--- src/rtl/pulse_sched_gen_if.sv ---
// pulse_sched_gen_if: run controls, schedule-table write port and pulse outputs of pulse_sched_gen.
// master drives controls and table writes; slave is the generator.
interface pulse_sched_gen_if #(
  parameter int DIV_W     = 32,
  parameter int SEQ_DEPTH = 16,
  parameter int SECS_W    = 8
);
  localparam int AW = $clog2(SEQ_DEPTH);

  logic              start;
  logic [1:0]        mode;
  logic              seq_we;
  logic [AW-1:0]     seq_addr;
  logic [DIV_W-1:0]  seq_half;
  logic [SECS_W-1:0] seq_secs;
  logic [AW:0]       seq_len;
  logic              pulse_out;
  logic              step;
  logic [15:0]       step_count;
  logic [AW-1:0]     seq_idx;
  logic              seq_done;
  logic              pulse1;
  logic              pulsehalf;

  modport master (
    output start, mode, seq_we, seq_addr, seq_half, seq_secs, seq_len,
    input  pulse_out, step, step_count, seq_idx, seq_done, pulse1, pulsehalf
  );

  modport slave (
    input  start, mode, seq_we, seq_addr, seq_half, seq_secs, seq_len,
    output pulse_out, step, step_count, seq_idx, seq_done, pulse1, pulsehalf
  );
endinterface

--- src/rtl/pulse_sched_gen.sv ---
// pulse_sched_gen: 50%-duty step pulse at a fixed rate or from a (half-period, seconds) schedule table,
// plus free-running 1 Hz / 0.5 Hz references. Define SEQ_LOOP_EN to repeat the schedule instead of stopping.
module pulse_sched_gen #(
  parameter int CLK_HZ    = 100000000,
  parameter int DIV_W     = 32,
  parameter int SEQ_DEPTH = 16,
  parameter int SECS_W    = 8,
  parameter int RATE_A    = 32,
  parameter int RATE_B    = 64,
  parameter int RATE_C    = 128
) (
  input  logic             clk,
  input  logic             rst,
  pulse_sched_gen_if.slave bus
);
  // state      | meaning
  // S_IDLE     | start low, pulse quiet, counters held
  // S_FIXED    | fixed-rate square wave selected by mode 00/01/10
  // S_SEQ_LOAD | one cycle: latch table[seq_idx], skip zero-second entries
  // S_SEQ_RUN  | square wave at latched half-period for latched seconds
  // S_DONE     | schedule finished, seq_done held until start falls or mode changes
  typedef enum logic [2:0] {S_IDLE, S_FIXED, S_SEQ_LOAD, S_SEQ_RUN, S_DONE} state_t;

  localparam int AW = $clog2(SEQ_DEPTH);
  localparam logic [DIV_W-1:0] HALF_A   = DIV_W'(CLK_HZ / (2 * RATE_A));
  localparam logic [DIV_W-1:0] HALF_B   = DIV_W'(CLK_HZ / (2 * RATE_B));
  localparam logic [DIV_W-1:0] HALF_C   = DIV_W'(CLK_HZ / (2 * RATE_C));
  localparam logic [31:0]      SEC_LAST = 32'(CLK_HZ - 1);
  localparam logic [31:0]      P1_LAST  = 32'(CLK_HZ / 2 - 1);
  localparam logic [AW:0]      LEN_MAX  = (AW+1)'(SEQ_DEPTH);

  state_t            state;
  logic [DIV_W-1:0]  tbl_half [SEQ_DEPTH];
  logic [SECS_W-1:0] tbl_secs [SEQ_DEPTH];
  logic [DIV_W-1:0]  div_cnt, run_half, fixed_half, act_half;
  logic [31:0]       sec_cnt, p1_cnt;
  logic [SECS_W-1:0] secs_left;
  logic [AW:0]       len_last;
  logic [1:0]        mode_q;
  logic              start_q, restart, run_end, do_adv, idx_last;
  logic              pulse_q, step_q, done_q, p1_q, ph_q;
  logic [15:0]       step_cnt_q;
  logic [AW-1:0]     idx_q;

  always_ff @(posedge clk) begin
    if (bus.seq_we) begin
      tbl_half[bus.seq_addr] <= bus.seq_half;
      tbl_secs[bus.seq_addr] <= bus.seq_secs;
    end
  end

  always_comb begin
    case (bus.mode)
      2'b01:   fixed_half = HALF_B;
      2'b10:   fixed_half = HALF_C;
      default: fixed_half = HALF_A;
    endcase
  end

  always_comb begin
    if (bus.seq_len == '0)          len_last = '0;
    else if (bus.seq_len > LEN_MAX) len_last = LEN_MAX - (AW+1)'(1);
    else                            len_last = bus.seq_len - (AW+1)'(1);
  end

  assign act_half = (state == S_FIXED) ? fixed_half : run_half;
  assign idx_last = ({1'b0, idx_q} >= len_last);
  assign restart  = bus.start && (!start_q || (bus.mode != mode_q));
  assign run_end  = (state == S_SEQ_RUN) && (sec_cnt == '0) && (secs_left <= SECS_W'(1));
  assign do_adv   = run_end || ((state == S_SEQ_LOAD) && (tbl_secs[idx_q] == '0));

  always_ff @(posedge clk or posedge rst) begin
    if (rst) begin
      state      <= S_IDLE;
      start_q    <= 1'b0;
      mode_q     <= 2'b00;
      div_cnt    <= '0;
      run_half   <= '0;
      sec_cnt    <= '0;
      secs_left  <= '0;
      pulse_q    <= 1'b0;
      step_q     <= 1'b0;
      step_cnt_q <= '0;
      idx_q      <= '0;
      done_q     <= 1'b0;
    end else begin
      start_q <= bus.start;
      mode_q  <= bus.mode;
      step_q  <= 1'b0;
      if (!bus.start) begin
        state     <= S_IDLE;
        pulse_q   <= 1'b0;
        done_q    <= 1'b0;
        div_cnt   <= '0;
        sec_cnt   <= '0;
        secs_left <= '0;
      end else if (restart) begin
        pulse_q    <= 1'b0;
        done_q     <= 1'b0;
        step_cnt_q <= '0;
        idx_q      <= '0;
        sec_cnt    <= '0;
        secs_left  <= '0;
        if (bus.mode == 2'b11) begin
          state   <= S_SEQ_LOAD;
          div_cnt <= '0;
        end else begin
          state   <= S_FIXED;
          div_cnt <= fixed_half - DIV_W'(1);
        end
      end else begin
        done_q <= 1'b0;
        case (state)
          S_SEQ_LOAD: begin
            run_half  <= tbl_half[idx_q];
            secs_left <= tbl_secs[idx_q];
            sec_cnt   <= SEC_LAST;
            div_cnt   <= tbl_half[idx_q] - DIV_W'(1);
            pulse_q   <= 1'b0;
            state     <= S_SEQ_RUN;
          end
          S_FIXED, S_SEQ_RUN: begin
            if (state == S_SEQ_RUN) begin
              if (sec_cnt == '0) begin
                sec_cnt   <= SEC_LAST;
                secs_left <= secs_left - SECS_W'(1);
              end else begin
                sec_cnt <= sec_cnt - 32'd1;
              end
            end
            // entry end overrides any divider toggle on the same edge
            if (run_end) begin
              pulse_q <= 1'b0;
              div_cnt <= '0;
            end else if (act_half == '0) begin
              pulse_q <= 1'b0;
            end else if (div_cnt == '0) begin
              div_cnt <= act_half - DIV_W'(1);
              pulse_q <= !pulse_q;
              if (!pulse_q) begin
                step_q     <= 1'b1;
                step_cnt_q <= step_cnt_q + 16'd1;
              end
            end else begin
              div_cnt <= div_cnt - DIV_W'(1);
            end
          end
          S_DONE:  done_q <= 1'b1;
          default: ;
        endcase
        if (do_adv) begin
          if (!idx_last) begin
            idx_q <= idx_q + AW'(1);
            state <= S_SEQ_LOAD;
          end else begin
`ifdef SEQ_LOOP_EN
            idx_q <= '0;
            state <= S_SEQ_LOAD;
`else
            state <= S_DONE;
`endif
            done_q <= 1'b1;
          end
        end
      end
    end
  end

  // pulsehalf toggles on each pulse1 fall, giving half the pulse1 rate
  always_ff @(posedge clk or posedge rst) begin
    if (rst) begin
      p1_cnt <= P1_LAST;
      p1_q   <= 1'b0;
      ph_q   <= 1'b0;
    end else if (p1_cnt == '0) begin
      p1_cnt <= P1_LAST;
      p1_q   <= !p1_q;
      if (p1_q) ph_q <= !ph_q;
    end else begin
      p1_cnt <= p1_cnt - 32'd1;
    end
  end

  assign bus.pulse_out  = pulse_q;
  assign bus.step       = step_q;
  assign bus.step_count = step_cnt_q;
  assign bus.seq_idx    = idx_q;
  assign bus.seq_done   = done_q;
  assign bus.pulse1     = p1_q;
  assign bus.pulsehalf  = ph_q;
endmodule

--- src/flat_wrapper.sv ---
// flat-port wrapper written by rule: the top's interface ports become plain ports
module pulse_sched_gen_flat 
#(
  parameter int CLK_HZ    = 100000000,
  parameter int DIV_W     = 32,
  parameter int SEQ_DEPTH = 16,
  parameter int SECS_W    = 8,
  parameter int RATE_A    = 32,
  parameter int RATE_B    = 64,
  parameter int RATE_C    = 128
)
  (clk, rst, bus_start, bus_mode, bus_seq_we, bus_seq_addr, bus_seq_half, bus_seq_secs, bus_seq_len, bus_pulse_out, bus_step, bus_step_count, bus_seq_idx, bus_seq_done, bus_pulse1, bus_pulsehalf);
  pulse_sched_gen_if #(.DIV_W(DIV_W), .SEQ_DEPTH(SEQ_DEPTH), .SECS_W(SECS_W)) bus_i ();
  input  logic clk;
  input  logic rst;
  input wire logic [$bits(bus_i.start)-1:0] bus_start;
  input wire logic [$bits(bus_i.mode)-1:0] bus_mode;
  input wire logic [$bits(bus_i.seq_we)-1:0] bus_seq_we;
  input wire logic [$bits(bus_i.seq_addr)-1:0] bus_seq_addr;
  input wire logic [$bits(bus_i.seq_half)-1:0] bus_seq_half;
  input wire logic [$bits(bus_i.seq_secs)-1:0] bus_seq_secs;
  input wire logic [$bits(bus_i.seq_len)-1:0] bus_seq_len;
  output wire logic [$bits(bus_i.pulse_out)-1:0] bus_pulse_out;
  output wire logic [$bits(bus_i.step)-1:0] bus_step;
  output wire logic [$bits(bus_i.step_count)-1:0] bus_step_count;
  output wire logic [$bits(bus_i.seq_idx)-1:0] bus_seq_idx;
  output wire logic [$bits(bus_i.seq_done)-1:0] bus_seq_done;
  output wire logic [$bits(bus_i.pulse1)-1:0] bus_pulse1;
  output wire logic [$bits(bus_i.pulsehalf)-1:0] bus_pulsehalf;
  assign bus_i.start = bus_start;
  assign bus_i.mode = bus_mode;
  assign bus_i.seq_we = bus_seq_we;
  assign bus_i.seq_addr = bus_seq_addr;
  assign bus_i.seq_half = bus_seq_half;
  assign bus_i.seq_secs = bus_seq_secs;
  assign bus_i.seq_len = bus_seq_len;
  assign bus_pulse_out = bus_i.pulse_out;
  assign bus_step = bus_i.step;
  assign bus_step_count = bus_i.step_count;
  assign bus_seq_idx = bus_i.seq_idx;
  assign bus_seq_done = bus_i.seq_done;
  assign bus_pulse1 = bus_i.pulse1;
  assign bus_pulsehalf = bus_i.pulsehalf;
  pulse_sched_gen #(.CLK_HZ(CLK_HZ), .DIV_W(DIV_W), .SEQ_DEPTH(SEQ_DEPTH), .SECS_W(SECS_W), .RATE_A(RATE_A), .RATE_B(RATE_B), .RATE_C(RATE_C)) u_core (.clk(clk), .rst(rst), .bus(bus_i));
endmodule
--- config.mk ---
export PLATFORM = asap7
export DESIGN_NAME = pulse_sched_gen_flat
export DESIGN_NICKNAME = d
export VERILOG_FILES = /design/src/rtl/pulse_sched_gen_if.sv /design/src/rtl/pulse_sched_gen.sv /design/src/flat_wrapper.sv
export SDC_FILE = /design/constraint.sdc
export NUM_CORES = 1
export LEC_CHECK = 0
export ABC_AREA = 1
export BUFFER_PORTS_ARGS = -buffer_cell BUFx2_ASAP7_75t_R
export CAP_MARGIN = 20
export CORE_MARGIN = 0.75
export CORE_UTILIZATION = 45
export CORNER = WC
export CTS_BUF_LIST = BUFx2_ASAP7_75t_R BUFx4_ASAP7_75t_R BUFx8_ASAP7_75t_R
export DETAILED_ROUTE_END_ITERATION = 8
export PLACE_DENSITY = 0.62
export SYNTH_ARGS = -nofsm -noshare
export SYNTH_HDL_FRONTEND = slang
export SYNTH_SLANG_ARGS = --single-unit
--- constraint.sdc ---
# times in ps, capacitances in fF
create_clock -name clk -period 2790 [get_ports clk]
set_clock_uncertainty 15 [all_clocks]
set_input_delay 139.5 -clock clk [delete_from_list [all_inputs] [get_ports clk]]
set_output_delay 139.5 -clock clk [all_outputs]
set_load 10 [all_outputs]
== Yosys cells after proc, flatten, opt, wreduce, memory -nomap -nowiden ==
Memory sizes are Yosys's and may differ from the RTL's.
Index checks and enable logic that the tools add are counted.
Storage, ports and cells
  bits in writable memories: 640
  register bits after elaboration: 167
  logic and storage cells: 134
  output and inout port bits: 25
  bits of input ports: 55
  memories: 2
Cells by class
  magnitude comparators: 3
  eq/ne operators: 18
  bitwise gates (word level): 1
  mux-type cells: 57
  $add $sub $neg: 10
  reduce and logical (&&, ||, !) cells: 28
Memories
  u_core.tbl_half: depth 16, bits a word 32, rd ports 1, clocked after Yosys merged registers in 0, write ports 1, line pulse_sched_gen.sv:33  | logic [DIV_W-1:0] tbl_half [SEQ_DEPTH];
  u_core.tbl_secs: depth 16, bits a word 8, rd ports 1, clocked after Yosys merged registers in 0, write ports 1, line pulse_sched_gen.sv:34  | logic [SECS_W-1:0] tbl_secs [SEQ_DEPTH];
Operators with widths (number)
  32-bit 2-to-1 mux: 12
  32-bit by 1-bit subtractor with 32-bit output (second input constant): 5
  32-bit zero test: 4
  32-bit one-hot mux with 2 select lines: 2
  16-bit 2-to-1 mux: 6
  21-bit one-hot mux with 2 select lines: 1
  8-bit 2-to-1 mux: 4
  21-bit by 1-bit subtractor with 22-bit output (second input constant): 1
  1-bit 2-to-1 mux: 19
  16-bit by 1-bit adder with 16-bit output (second input constant): 1
  8-bit one-hot mux with 2 select lines: 1
  3-bit 2-to-1 mux: 5
  4-bit 2-to-1 mux: 3
  5-bit 2-to-1 mux: 2
  3-bit AND reduction: 3
  8-bit by 1-bit <= comparator with 1-bit output (second input constant): 1
  8-bit zero test: 1
  2-bit by 1-bit != test with 1-bit output (second input constant): 4
  4-bit by 1-bit != test with 1-bit output (second input constant): 2
  4-bit by 2-bit != test with 1-bit output (second input constant): 2
  2-bit AND reduction: 4
  8-bit by 1-bit subtractor with 8-bit output (second input constant): 1
  3-bit by 2-bit equality test with 1-bit output (second input constant): 2
  6-bit by 2-bit != test with 1-bit output (second input constant): 1
  other kinds (20): 30

== Logic depth before layout (Yosys ltp) ==
Gate-level depths: netlist of run 1.
  depth after elaboration: 10
  depth in mapped cells: 20
  mapped depth without buffers: 19

== Least setup slack after synthesis of run 1 ==
Ideal clock, no wire load.
  path type: register to register
  start point: register u_core.state[0]
  end point: register u_core.div_cnt[0]
  setup time: 37.8 ps
  data arrival time: 659.0 ps
  buffers on the path: 3
  cell stages (with the launch flop): 16
  path slack: 2078.2 ps
  data required time: 2737.2 ps
  cells stage by stage: DFFASRHQNx1 INVx2 NAND2x2 NOR2x2 INVx2 BUFx6f BUFx4f AO21x1 AND4x1 AND5x1 NAND2x1 OAI21x1 INVx2 BUFx3 OR2x2 OAI21x1
On the way
  longest elaborated chain between the ends: 9
  elaborated cells between the ends (all ways): 18
  those cells by class: 1 x add/sub; 5 x eq/ne; 7 x mux; 5 x reduce/logical
Ends and longest elaborated chain
  start, declared: line pulse_sched_gen.sv:32  | state_t state;
  start signal, assigned: line pulse_sched_gen.sv:74  | state <= S_IDLE;
  start signal, assigned: line pulse_sched_gen.sv:91  | state <= S_IDLE;
  start signal, assigned: line pulse_sched_gen.sv:105  | state <= S_SEQ_LOAD;
  3-bit by 1-bit equality test with 1-bit output: line pulse_sched_gen.sv:66, pulse_sched_gen.sv:113
  32-bit 2-to-1 mux: line pulse_sched_gen.sv:66  | assign act_half = (state == S_FIXED) ? fixed_half : run_half;
  32-bit by 1-bit subtractor with 32-bit output: line pulse_sched_gen.sv:138  | div_cnt <= act_half - DIV_W'(1);
  32-bit 2-to-1 mux: line pulse_sched_gen.sv:137  | end else if (div_cnt == '0) begin
  32-bit 2-to-1 mux: line pulse_sched_gen.sv:135  | end else if (act_half == '0) begin
  32-bit 2-to-1 mux: line pulse_sched_gen.sv:132  | if (run_end) begin
  32-bit one-hot mux with 2 select lines: line pulse_sched_gen.sv:113  | case (state)
  32-bit 2-to-1 mux: line pulse_sched_gen.sv:97  | end else if (restart) begin
  32-bit 2-to-1 mux: line pulse_sched_gen.sv:90  | if (!bus.start) begin
  end signal, assigned: line pulse_sched_gen.sv:109  | div_cnt <= fixed_half - DIV_W'(1);
  end signal, assigned: line pulse_sched_gen.sv:118  | div_cnt <= tbl_half[idx_q] - DIV_W'(1);
  end signal, assigned: line pulse_sched_gen.sv:138
  end, declared: line pulse_sched_gen.sv:35  | logic [DIV_W-1:0] div_cnt, run_half, fixed_half, act_half;
Several ways; a longest one is shown, not always the timed one. The select of a mux whose other input is x is not followed.
A chain may end at the register's enable or synchronous reset.

== Worst setup path in the final report of run 1 ==
  start point: register u_core.idx_q[1], in the netlist u_core.bus.seq_idx[1]
  end point: register u_core.div_cnt[17]
On the way
  longest elaborated chain between the ends: 5
Ends and longest elaborated chain
  start, declared: line pulse_sched_gen.sv:43  | logic [AW-1:0] idx_q;
  start signal, assigned: line pulse_sched_gen.sv:153  | idx_q <= idx_q + AW'(1);
  memory 16 x 32 bit
  32-bit by 1-bit subtractor with 32-bit output: line pulse_sched_gen.sv:118
  32-bit one-hot mux with 2 select lines: line pulse_sched_gen.sv:113
  32-bit 2-to-1 mux: line pulse_sched_gen.sv:97
  32-bit 2-to-1 mux: line pulse_sched_gen.sv:90
No other way between the ends.

==> metrics.yaml, run 1 <==
status:
  status: "finished clean"
synthesis:
  yosysWarnings: 1
  async_flop_share_pct: 20.7
  synth_area_per_cell_um2: 0.130
  synthCells: 4543
  synthesis.area_um2: 592
  ys.flop_type: "DFFHQNx1"
  yosysUniqueCellTypes: 48
  ys_seq_elements: 807
  yosysSeqAreaShare_pct: 42.2
clock_network:
  cts_root_buf: "BUFx8"
  cts.sinks: 807
  cts_tree: "built"
  cts.path.max_buffers: 3
  clk_pin_slew_ps: 23
  cts_buffers: 101
  clk_latency_ps: 145
  cts_setup_buffers: 0
  htreeDepth: 3
timing:
  period_share_pct: 39.6
  setup_tns_ps: 0
  setup_viol: 0
  fin_crit_ps: 1104
  fmax_mhz: 906
  report.final.slew_viol_count: 0
  timing.hold.ws_ps: 18.6
  rsz0062_at_grt: "false"
  worst_slew_pin_slew_ps: 270
  hold_viol: 0
  maxSlewHeadroom_pct: 15.7
placement:
  io_buffers: 79
  routabilityCongestion: 0.600
  dp_hpwl_um: 8470
  placed_area_um2: 595
floorplanning:
  num_rows: 134
  initial_core_util_pct: 45.1
  die_x_um: 37.8
  die_area_mm2: 0.00143
  core_area_mm2: 0.00131
  dieHeight_um: 37.8
  ios: 80
cells_and_area:
  design_area_um2: 621
  regArea_um2: 250
  final_common_cell: "AO21x1"
  nNetsFinal: 4675
  final_cell_mix: "1020 x AO21x1, 903 x NOR2x1, 640 x DFFHQNx1"
  antenna_cells: 0
  syn2layout_area_growth_pct: 4.90
  multi_input_area_um2: 304
  drive_above_1_share_pct: 15.6
  n_fill_cell: 6759
power_and_ir_drop:
  p_leak_nw: 6550
  ir_worst_vdd_uv: 569
  powerDensity_mw_per_mm2: 1640
job:
  cap_violations: 0
drt:
  post_drt_wl_per_cell_um: 2.73
  drtIter0Drc: 887
  drcViolationCount: 0
  drtPass1Iterations: 6
  vias_per_cell: 7.90
  ant_nets: 0
  vias: 39789
  routed_wl_um: 13800
global_routing:
  grt_pass1_vias: 35079
  grt_max_degree: 90
  grt_usage_pct: 11.4
  grt_pass1_wl_um: 20400
  gr-total-overflow: 0
min_path:
  hp-class: "input pin to register"
setup_path:
  cp-end-kind: "register"
  required_ps: 2881
  critPathLaunchType: "register"
  path_class: "register to register"
  cp_max_fo: 76
  arrival_ps: 1195
through the flow:
step / power, mW / std cells / setup slack [ps] / util, %
6_report: 1.02 / 5038 / 1686 / 47.4
5_1_grt: 1.05 / 5038 / 1647 / 47.4
4_1_cts: 1.02 / 5038 / 1694 / 47.4
3_5_place_dp: 0.795 / 4850 / 1700 / 45.4
3_3_place_gp: 0.793 / 4850 / 1713 / 45.4
2_1_floorplan: 0.745 / 4709 / 1575 / -
final timing paths:
check | from | end | slack [ps] | depth (start not counted)
max in group asynchronous | rst | u_core.run_half[2] | 2515 | 3
worst max register to register | u_core.bus.seq_idx[1] | u_core.div_cnt[17] | 1686 | 17
worst max-delay path | u_core.bus.seq_idx[1] | u_core.div_cnt[17] | 1686 | 17
worst min-delay path | bus_start | u_core.start_q | 19 | 2
min in group asynchronous | rst | u_core.bus.step_count[11] | 20 | 2
worst min register to register | u_core.sec_cnt[1] | u_core.sec_cnt[1] | 68 | 1
final cells by class:
class | count | share of cell area, %
Tap cell | 336 | 1.58
Clock inverter | 24 | 0.296
Clock buffer | 161 | 3.87
Inverter | 270 | 1.99
Sequential cell | 807 | 40.3
Multi-Input combinational cell | 3129 | 48.9
Timing Repair Buffer | 144 | 1.91
Tie cell | 167 | 1.18
registers in the layout (all words and copies together), names as in the netlist, 2 cells and up:
name,cells
u_core.tbl_half,512
u_core.tbl_secs,128
u_core.div_cnt,32
u_core.p1_cnt,32
u_core.run_half,32
u_core.sec_cnt,32
u_core.bus.step_count,16
u_core.secs_left,8
u_core.bus.seq_idx,4
u_core.state,3
u_core.mode_q,2
report_power, final:
part | internal, mW | switching (mW)
clock | 0.127 | 0.0984
sequential | 0.355 | 0.0486
combinational | 0.180 | 0.201
total | 0.661 | 0.348
timing repair:
item / CTS / global route
resized for setup: 0 / 0
hold buffers: 3 / 0
hold endpoints to repair: 3 / 0
kinds of logic (layout without fill, tap and decap cells):
| logic type | Yosys count | in the layout | share of synthesized area, % |
|---|---|---|---|
| AOI/OAI and AO/OA | 1601 | 1601 | 26.7 |
| and+or+nand+nor | 1460 | 1460 | 22.7 |
| DFF | 807 | 807 | 42.2 |
| buffers and inverters | 606 | 599 | 6.45 |
| xor gates and xnor gates | 68 | 68 | 1.85 |
| other | 1 | 167 | 0.00739 |
worst max-delay path: stages, from the launching register on:
cell and delay [ps]:
DFFASRHQNx1 87, BUFx2 108, INVx8 94, NAND2x2 123
BUFx2 137, NOR2x1 49, NOR3x1 29, NOR2x1 25
NAND2x1 57, NAND2x2 30, NOR2x2 37, NAND3x2 39
NOR2x2 34, NAND2x2 37, XOR2x2 50, OA21x2 36
OA21x2 29, OAI21x1 19
synthesized netlist by cell type, types with 76 or more instances:
cell | instances | area share (%)
NOR2x1 | 903 | 13
AND3x1 | 76 | 1.1
AOI21x1 | 142 | 2.8
DFFHQNx1 | 640 | 32
INVx1 | 261 | 1.9
NAND2x1 | 182 | 2.7
DFFASRHQNx1 | 167 | 11
OAI21x1 | 162 | 3.2
OA21x2 | 135 | 2.3
AO21x1 | 1020 | 15
BUFx2 | 287 | 3.5
AND2x2 | 79 | 1.2
per-layer routing:
| layer | wire length (µm) | share of wire (%) | vias up | track usage [%] |
|---|---|---|---|---|
| M4 | 1180 | 8.6 | 243 | 2.22 |
| M3 | 6510 | 47 | 1894 | 22.5 |
| M7 | 0 | 0 | - | 0 |
| M6 | 0 | 0 | 0 | 0 |
| M5 | 286 | 2.1 | 0 | 2.15 |
| M1 | - | - | 15142 | - |
| M2 | 5800 | 42 | 22510 | 28.7 |
(Power assumes the default switching activity.)
==> run 2: changes to the inputs <==
ABC_AREA = 0   (was 1)
PLACE_DENSITY = 0.64   (was 0.62)
clock period = 960 ps   (was 2790 ps; I/O delays follow)
==> run 2 against run 1 <==
  * Sequential cell count stayed put
  * Synthesized area decreased by 1.5%
  * First-iteration DRC count up 14%
  * Sequential share of layout area down 0.16 points
  * Global-route usage increased by 0.097 points
  * Worst hold slack worse by 5.8 ps
  * Clock-buffer cell count increased by 5
  * Die area decreased by 1.5%
  * Sequential power increased to 2.9 times the previous value
  * Final cell count rose by 0.99%
  * Power increased to 2.6 times the previous value
  * Largest cell class unchanged
==> metrics.yaml, run 2 <==
cells_and_area:
  syn2layout_area_growth_pct: 6.94
  final_cell_mix: "837 x AO21x1, 678 x NOR2x1, 640 x DFFHQNx1"
  final_common_cell: "AO21x1"
  reg_top3: "u_core.tbl_half: 512 flops, u_core.tbl_secs: 128 flops"
  largest_reg_flops: 512  # unchanged
  antenna_cells: 0  # unchanged
  top_register: "u_core.tbl_half"
  n_fill_cell: 6636  # -1.8%
  drive_above_1_share_pct: 24.5  # +9.0 points
  nNetsFinal: 4724  # +1.0%
drt:
  vias_per_cell: 8.01  # +1.4%
  route.m3.wl_um: 6450  # -0.92%
  drtIter0Drc: 1011  # +14%
  routed_wl_um: 13700  # -0.69%
  drtPass1Iterations: 6  # unchanged
  vias: 40753  # +2.4%
  dr_wl_m4_um: 1310  # +11%
  ant_nets: 0  # unchanged
  drcViolationCount: 0  # unchanged
  post_drt_wl_per_cell_um: 2.69  # -1.7%
  wl_m2_um: 5630  # -2.9%
global_routing:
  grt_usage_pct: 11.5  # +0.097 points
  grt_pass1_vias: 35149  # +0.20%
  gr-total-overflow: 0  # unchanged
  grt_pass1_wl_um: 20300  # -0.58%
  grt_max_degree: 96  # +6.7%
synthesis:
  ys.flop_type: "DFFHQNx1"
  synth_top_area_cell: "DFFHQNx1"
  yosysSeqAreaShare_pct: 42.9  # +0.65 points
  synthTopCellsByCount: "837 x AO21x1, 678 x NOR2x1, 640 x DFFHQNx1"
  yosysUniqueCellTypes: 49  # +2.1%
  synthCells: 4462  # -1.8%
  ys_seq_elements: 807  # unchanged
  synth_top_area_share_pct: 32.0  # +0.48 points
  synth_most_common_cell: "AO21x1"
  synthesis.area_um2: 583  # -1.5%
  synth.area.top_cells: "DFFHQNx1 32%, AO21x1 13%, DFFASRHQNx1 11%"
  synth_area_per_cell_um2: 0.131  # +0.28%
  yosysWarnings: 1  # unchanged
  async_flop_share_pct: 20.7  # unchanged
setup_path:
  arrival_ps: 1006  # -189 ps
  critPathLaunchType: "register"
  required_ps: 1073  # -1809 ps
  path_class: "register to register"
  cp_max_fo: 45  # -41%
  cp-end-kind: "register"
floorplanning:
  die_area_mm2: 0.00141  # -1.5%
  initial_core_util_pct: 45.1  # about the same
  die_x_um: 37.5  # -0.73%
  num_rows: 133  # -0.75%
  core_area_mm2: 0.00129  # -1.5%
  dieHeight_um: 37.5  # -0.73%
  ios: 80  # unchanged
timing:
  fmax_mhz: 1120  # +24%
  rsz0062_at_grt: "false"
  period_share_pct: 93.1  # +54 points
  fin_crit_ps: 893  # -210 ps
  hold_viol: 0  # unchanged
  setup_tns_ps: 0  # unchanged
  worst_slew_pin_slew_ps: 277  # +6.73 ps
  setup_viol: 0  # unchanged
  maxSlewHeadroom_pct: 13.6  # -2.1 points
  report.final.slew_viol_count: 0  # unchanged
  fin_ws_ps: 66.5  # -1620 ps
clock_network:
  clk_pin_slew_ps: 23  # about the same
  cts_setup_buffers: 0  # unchanged
  cts_root_buf: "BUFx8"
  cts.sinks: 807  # unchanged
  cts_buffers: 100  # -0.99%
  cts_tree: "built"
  cts_hold_buffers: 139  # +136
  htreeDepth: 3  # unchanged
  clk_latency_ps: 145  # about the same
  cts.path.max_buffers: 3  # unchanged
min_path:
  hp-class: "input pin to register"
placement:
  dpl_worst_slack_ps: 90.4  # -1609 ps
  dp_hpwl_um: 8600  # +1.5%
  routabilityCongestion: 0.610  # +1.6%
  io_buffers: 79  # unchanged
status:
  status: "finished clean"
job:
  cap_violations: 0  # unchanged
power_and_ir_drop:
  ir_worst_vdd_uv: 1380  # +140%
  powerDensity_mw_per_mm2: 4210  # +160%
  p_leak_nw: 6680  # +1.9%
[run 2: where the power goes]
part | leakage [nW] | internal (mW) | total, mW | switching, mW
logic | 3860 | 0.437 | 0.784 | 0.344
registers | 2350 | 1.03 | 1.17 | 0.143
clock network | 471 | 0.379 | 0.668 | 0.288
total | 6680 | 1.84 | 2.62 | 0.775
[run 2: worst max-delay path, cell delays in order (launching register included)]
cell and delay (ps):
DFFASRHQNx1 135, BUFx6f 72, BUFx3 110, NAND2x1 25, OA211x2 59, OR3x1 49, AOI21x1 17, AO221x1 68
AND5x1 76, AND4x1 73, AND4x1 58, XNOR2x2 55, AO21x1 30
[run 2: final timing paths]
| kind | from | to | slack (ps) | depth (start not counted) |
|---|---|---|---|---|
| max reg2reg | u_core.bus.seq_idx[0] | u_core.div_cnt[31] | 67 | 12 |
| max in group asynchronous | rst | u_core.p1_cnt[4] | 713 | 7 |
| min in group asynchronous | rst | u_core.p1_cnt[19] | 17 | 6 |
| min | bus_seq_half[10] | u_core.tbl_half[7][10] | 13 | 4 |
| min reg2reg | u_core.sec_cnt[31] | u_core.sec_cnt[31] | 71 | 1 |
| max | u_core.bus.seq_idx[0] | u_core.div_cnt[31] | 67 | 12 |
[run 2: kinds of logic after synthesis]
logic type / after synthesis / synth area share, %
buf+inv: 629 / 6.72
fa+ha+maj: 2 / 0.0450
other cells: 1 / 0.00750
xor+xnor: 89 / 2.46
flops: 807 / 42.9
simple gates: 1550 / 23.8
compound gates: 1384 / 24.1
[run 2: per-stage QoR]
stage | power, mW | utilization [%] | cells | cell area, µm² | hold WS (ps)
6_report | 2.62 | 48.3 | 5088 | 623 | 12.8
2_1_floorplan | 1.87 | - | 4628 | 590 | 14.1
4_1_cts | 2.62 | 48.3 | 5088 | 623 | 0.685
3_5_place_dp | 1.96 | 45.4 | 4761 | 586 | 59.6
3_3_place_gp | 1.95 | 45.4 | 4761 | 586 | 59.9
5_1_grt | 2.70 | 48.3 | 5088 | 623 | 0.122
[run 2: layer usage]
layer  share of wire (%)  global-route usage (%)
M7                     0                       0
M6                 0.029                       0
M5                   2.1                    1.84
M4                   9.6                    2.72
M3                    47                    22.6
M2                    41                    28.9
[run 2: layout make-up]
cell class	instances	area [µm²]	share of cell area (%)
multi-input cells	3025	294	47.1
flip-flops and latches	807	250	40.1
clock buffers	166	24.8	3.97
repair buffers	303	24.0	3.85
inverters	265	11.9	1.91
tie cells	167	7.30	1.17
well taps	333	9.71	1.56
clock inverters	22	1.95	0.313
==> run 3: changes to the inputs <==
ABC_AREA = 1   (was 0)
==> run 3 against run 2 <==
  * Fmax fell by 2.3%
  * Non-clock buffer count grew 50
  * Sequential share of layout area decreased by 0.93 points
  * Critical path depth increased by 6
  * Utilization grew 0.41 points
  * Worst hold slack better by 2.8 ps
  * Routed wire length increased by 0.84%
  * Clock power hardly changed
  * Die area increased by 1.5%
  * First-iteration DRC count fell by 6.0%
==> metrics.yaml, run 3 (synthesis results as in run 1) <==
status:
  status: "finished clean"
cells_and_area:
  final_cell_mix: "1020 x AO21x1, 903 x NOR2x1, 640 x DFFHQNx1"
  largest_reg_flops: 512  # unchanged
  antenna_cells: 0  # unchanged
  instances_no_fill: 5241  # +3.0%
  drive_above_1_share_pct: 19.2  # -5.4 points
  nNetsFinal: 4883  # +3.4%
  final_common_cell: "AO21x1"
  reg_top3: "u_core.tbl_half: 512 flops, u_core.tbl_secs: 128 flops"
  top_register: "u_core.tbl_half"
  syn2layout_area_growth_pct: 7.82
clock_network:
  cts.path.max_buffers: 3  # unchanged
  cts_tree: "built"
  clk_pin_slew_ps: 23  # about the same
  cts_buffers: 100  # unchanged
  cts.sinks: 807  # unchanged
  htreeDepth: 3  # unchanged
  cts_root_buf: "BUFx8"
  clk_latency_ps: 148  # +3 ps
drt:
  route.m3.wl_um: 6550  # +1.6%
  post_drt_wl_per_cell_um: 2.63  # -2.1%
  drtIter0Drc: 950  # -6.0%
  drtPass1Iterations: 6  # unchanged
  routed_wl_um: 13800  # +0.84%
  dr_wl_m4_um: 1170  # -11%
  wl_m2_um: 5790  # +2.9%
  drcViolationCount: 0  # unchanged
  ant_nets: 0  # unchanged
  top_layer: "M6"
  vias: 40913  # +0.39%
  vias_per_cell: 7.81  # -2.5%
setup_path:
  arrival_ps: 1007  # about the same
  reg2reg_to: "u_core.div_cnt[30]"
  cp-end-kind: "register"
  path_class: "register to register"
  r2r_cells: 18  # +6
  r2r_setup_slack_ps: 46  # -21 ps
  rr_startpoint: "u_core.bus.seq_idx[1]"
  cp_max_fo: 51  # +13%
  critPathLaunchType: "register"
  required_ps: 1053  # -20 ps
floorplanning:
  num_rows: 134  # +0.75%
  die_x_um: 37.8  # +0.73%
  die_area_mm2: 0.00143  # +1.5%
  initial_core_util_pct: 45.1  # about the same
  dieHeight_um: 37.8  # +0.73%
  core_area_mm2: 0.00131  # +1.5%
  ios: 80  # unchanged
global_routing:
  grt_usage_pct: 11.4  # -0.078 points
  grt_max_degree: 81  # -16%
  grt_pass1_vias: 35833  # +1.9%
  grt_pass1_wl_um: 20600  # +1.3%
  gr-total-overflow: 0  # unchanged
placement:
  routabilityCongestion: 0.580  # -4.9%
  io_buffers: 79  # unchanged
  dp.cells: 4875  # +2.4%
  dp_hpwl_um: 8600  # about the same
timing:
  rsz0062_at_grt: "false"
  fmax_mhz: 1090  # -2.3%
  report.final.slew_viol_count: 0  # unchanged
  period_share_pct: 95.2  # +2.2 points
  maxSlewHeadroom_pct: 13.8  # +0.23 points
  setup_viol: 0  # unchanged
  worst_slew_pin_slew_ps: 276  # -0.731 ps
  setup_tns_ps: 0  # unchanged
  fin_crit_ps: 914  # +20.7 ps
  hold_viol: 0  # unchanged
power_and_ir_drop:
  power_frac_comb_pct: 38.2  # +8.3 points
  switching_share_pct: 34.3  # +4.7 points
  p_switching_mw: 1.02  # +32%
  intPower_mw: 1.95  # +6.0%
  ir_worst_vdd_uv: 2030  # +47%
  pwr-share-clk_pct: 22.4  # -3.1 points
  p_leak_nw: 6830  # +2.2%
  powerDensity_mw_per_mm2: 4670  # +11%
  power.share.sequential_pct: 39.5  # -5.1 points
min_path:
  hold_path_end: "u_core.start_q"
  hp-class: "input pin to register"
  hold_path_depth: 5  # +1
  holdCritStartpoint: "bus_start"
job:
  cap_violations: 0  # unchanged
-- run 3: per-layer routing --
layer / vias to the layer above / global-route usage, %
M1: 15555 / -
M2: 23032 / 28.9
M3: 2057 / 22.5
M4: 267 / 2.38
M5: 2 / 1.81
M6: 0 / 0
M7: - / 0
-- run 3: worst max-delay path by stage --
stage                                from            endpoint  slack [ps]
floorplan                 u_core.state[0]   u_core.div_cnt[0]         248
global placement    u_core.bus.seq_idx[0]  u_core.div_cnt[27]          54
detailed placement  u_core.bus.seq_idx[0]  u_core.div_cnt[27]          39
CTS                 u_core.bus.seq_idx[0]  u_core.div_cnt[27]          32
global route        u_core.bus.seq_idx[1]  u_core.div_cnt[30]          17
finish              u_core.bus.seq_idx[1]  u_core.div_cnt[30]          46
-- run 3: through the flow --
stage | hold WS [ps] | cell area (µm²) | power (mW) | setup WS [ps] | utilization (%)
2_1_floorplan | 14.1 | 599 | 2.15 | 248 | -
3_3_place_gp | 53.9 | 598 | 2.30 | 54.3 | 45.6
3_5_place_dp | 53.4 | 598 | 2.30 | 39.2 | 45.6
4_1_cts | 0.0331 | 637 | 2.97 | 32.4 | 48.6
5_1_grt | 2.55 | 638 | 3.08 | 17.4 | 48.7
6_report | 15.7 | 638 | 2.98 | 45.8 | 48.7
-- run 3: area by class of cell --
| class | count | area (µm²) |
|---|---|---|
| clock buffer | 162 | 24.6 |
| clock inverter | 17 | 2.04 |
| fill | 6756 | 673 |
| inverter | 270 | 12.4 |
| multi-input combinational | 3129 | 304 |
| sequential | 807 | 250 |
| tap | 336 | 9.80 |
| tie | 167 | 7.30 |
| timing repair buffer | 353 | 28.4 |
-- run 3: what timing repair did --
action                                  in CTS  in global routing
endpoints found under the setup margin       0                  7
hold buffers                               177                  2
setup buffers                                0                  8
endpoints found under the hold margin      735                 12
-- run 3: worst max-delay path, stage by stage, from the launching register on --
cell         delay [ps]
DFFASRHQNx1         147
NOR2x2               80
INVx6                85
BUFx6f               80
OAI22x1              31
OA21x2               43
INVx1                13
AND2x2               29
INVx1                11
AO21x1               53
INVx1                37
NAND2x1              29
NOR2x1               35
INVx1                30
NOR3x1               35
NAND3x1              22
NAND2x1              22
AOI21x1              17
OAI21x1              23
-- run 3: power by group through the flow --
stage	sequential [mW]	combinational, mW	clock (mW)
2_1_floorplan	1.18	0.978	0
5_1_grt	1.19	1.19	0.701
3_3_place_gp	1.20	1.10	0
6_report	1.18	1.14	0.666
4_1_cts	1.18	1.13	0.672
3_5_place_dp	1.20	1.11	0
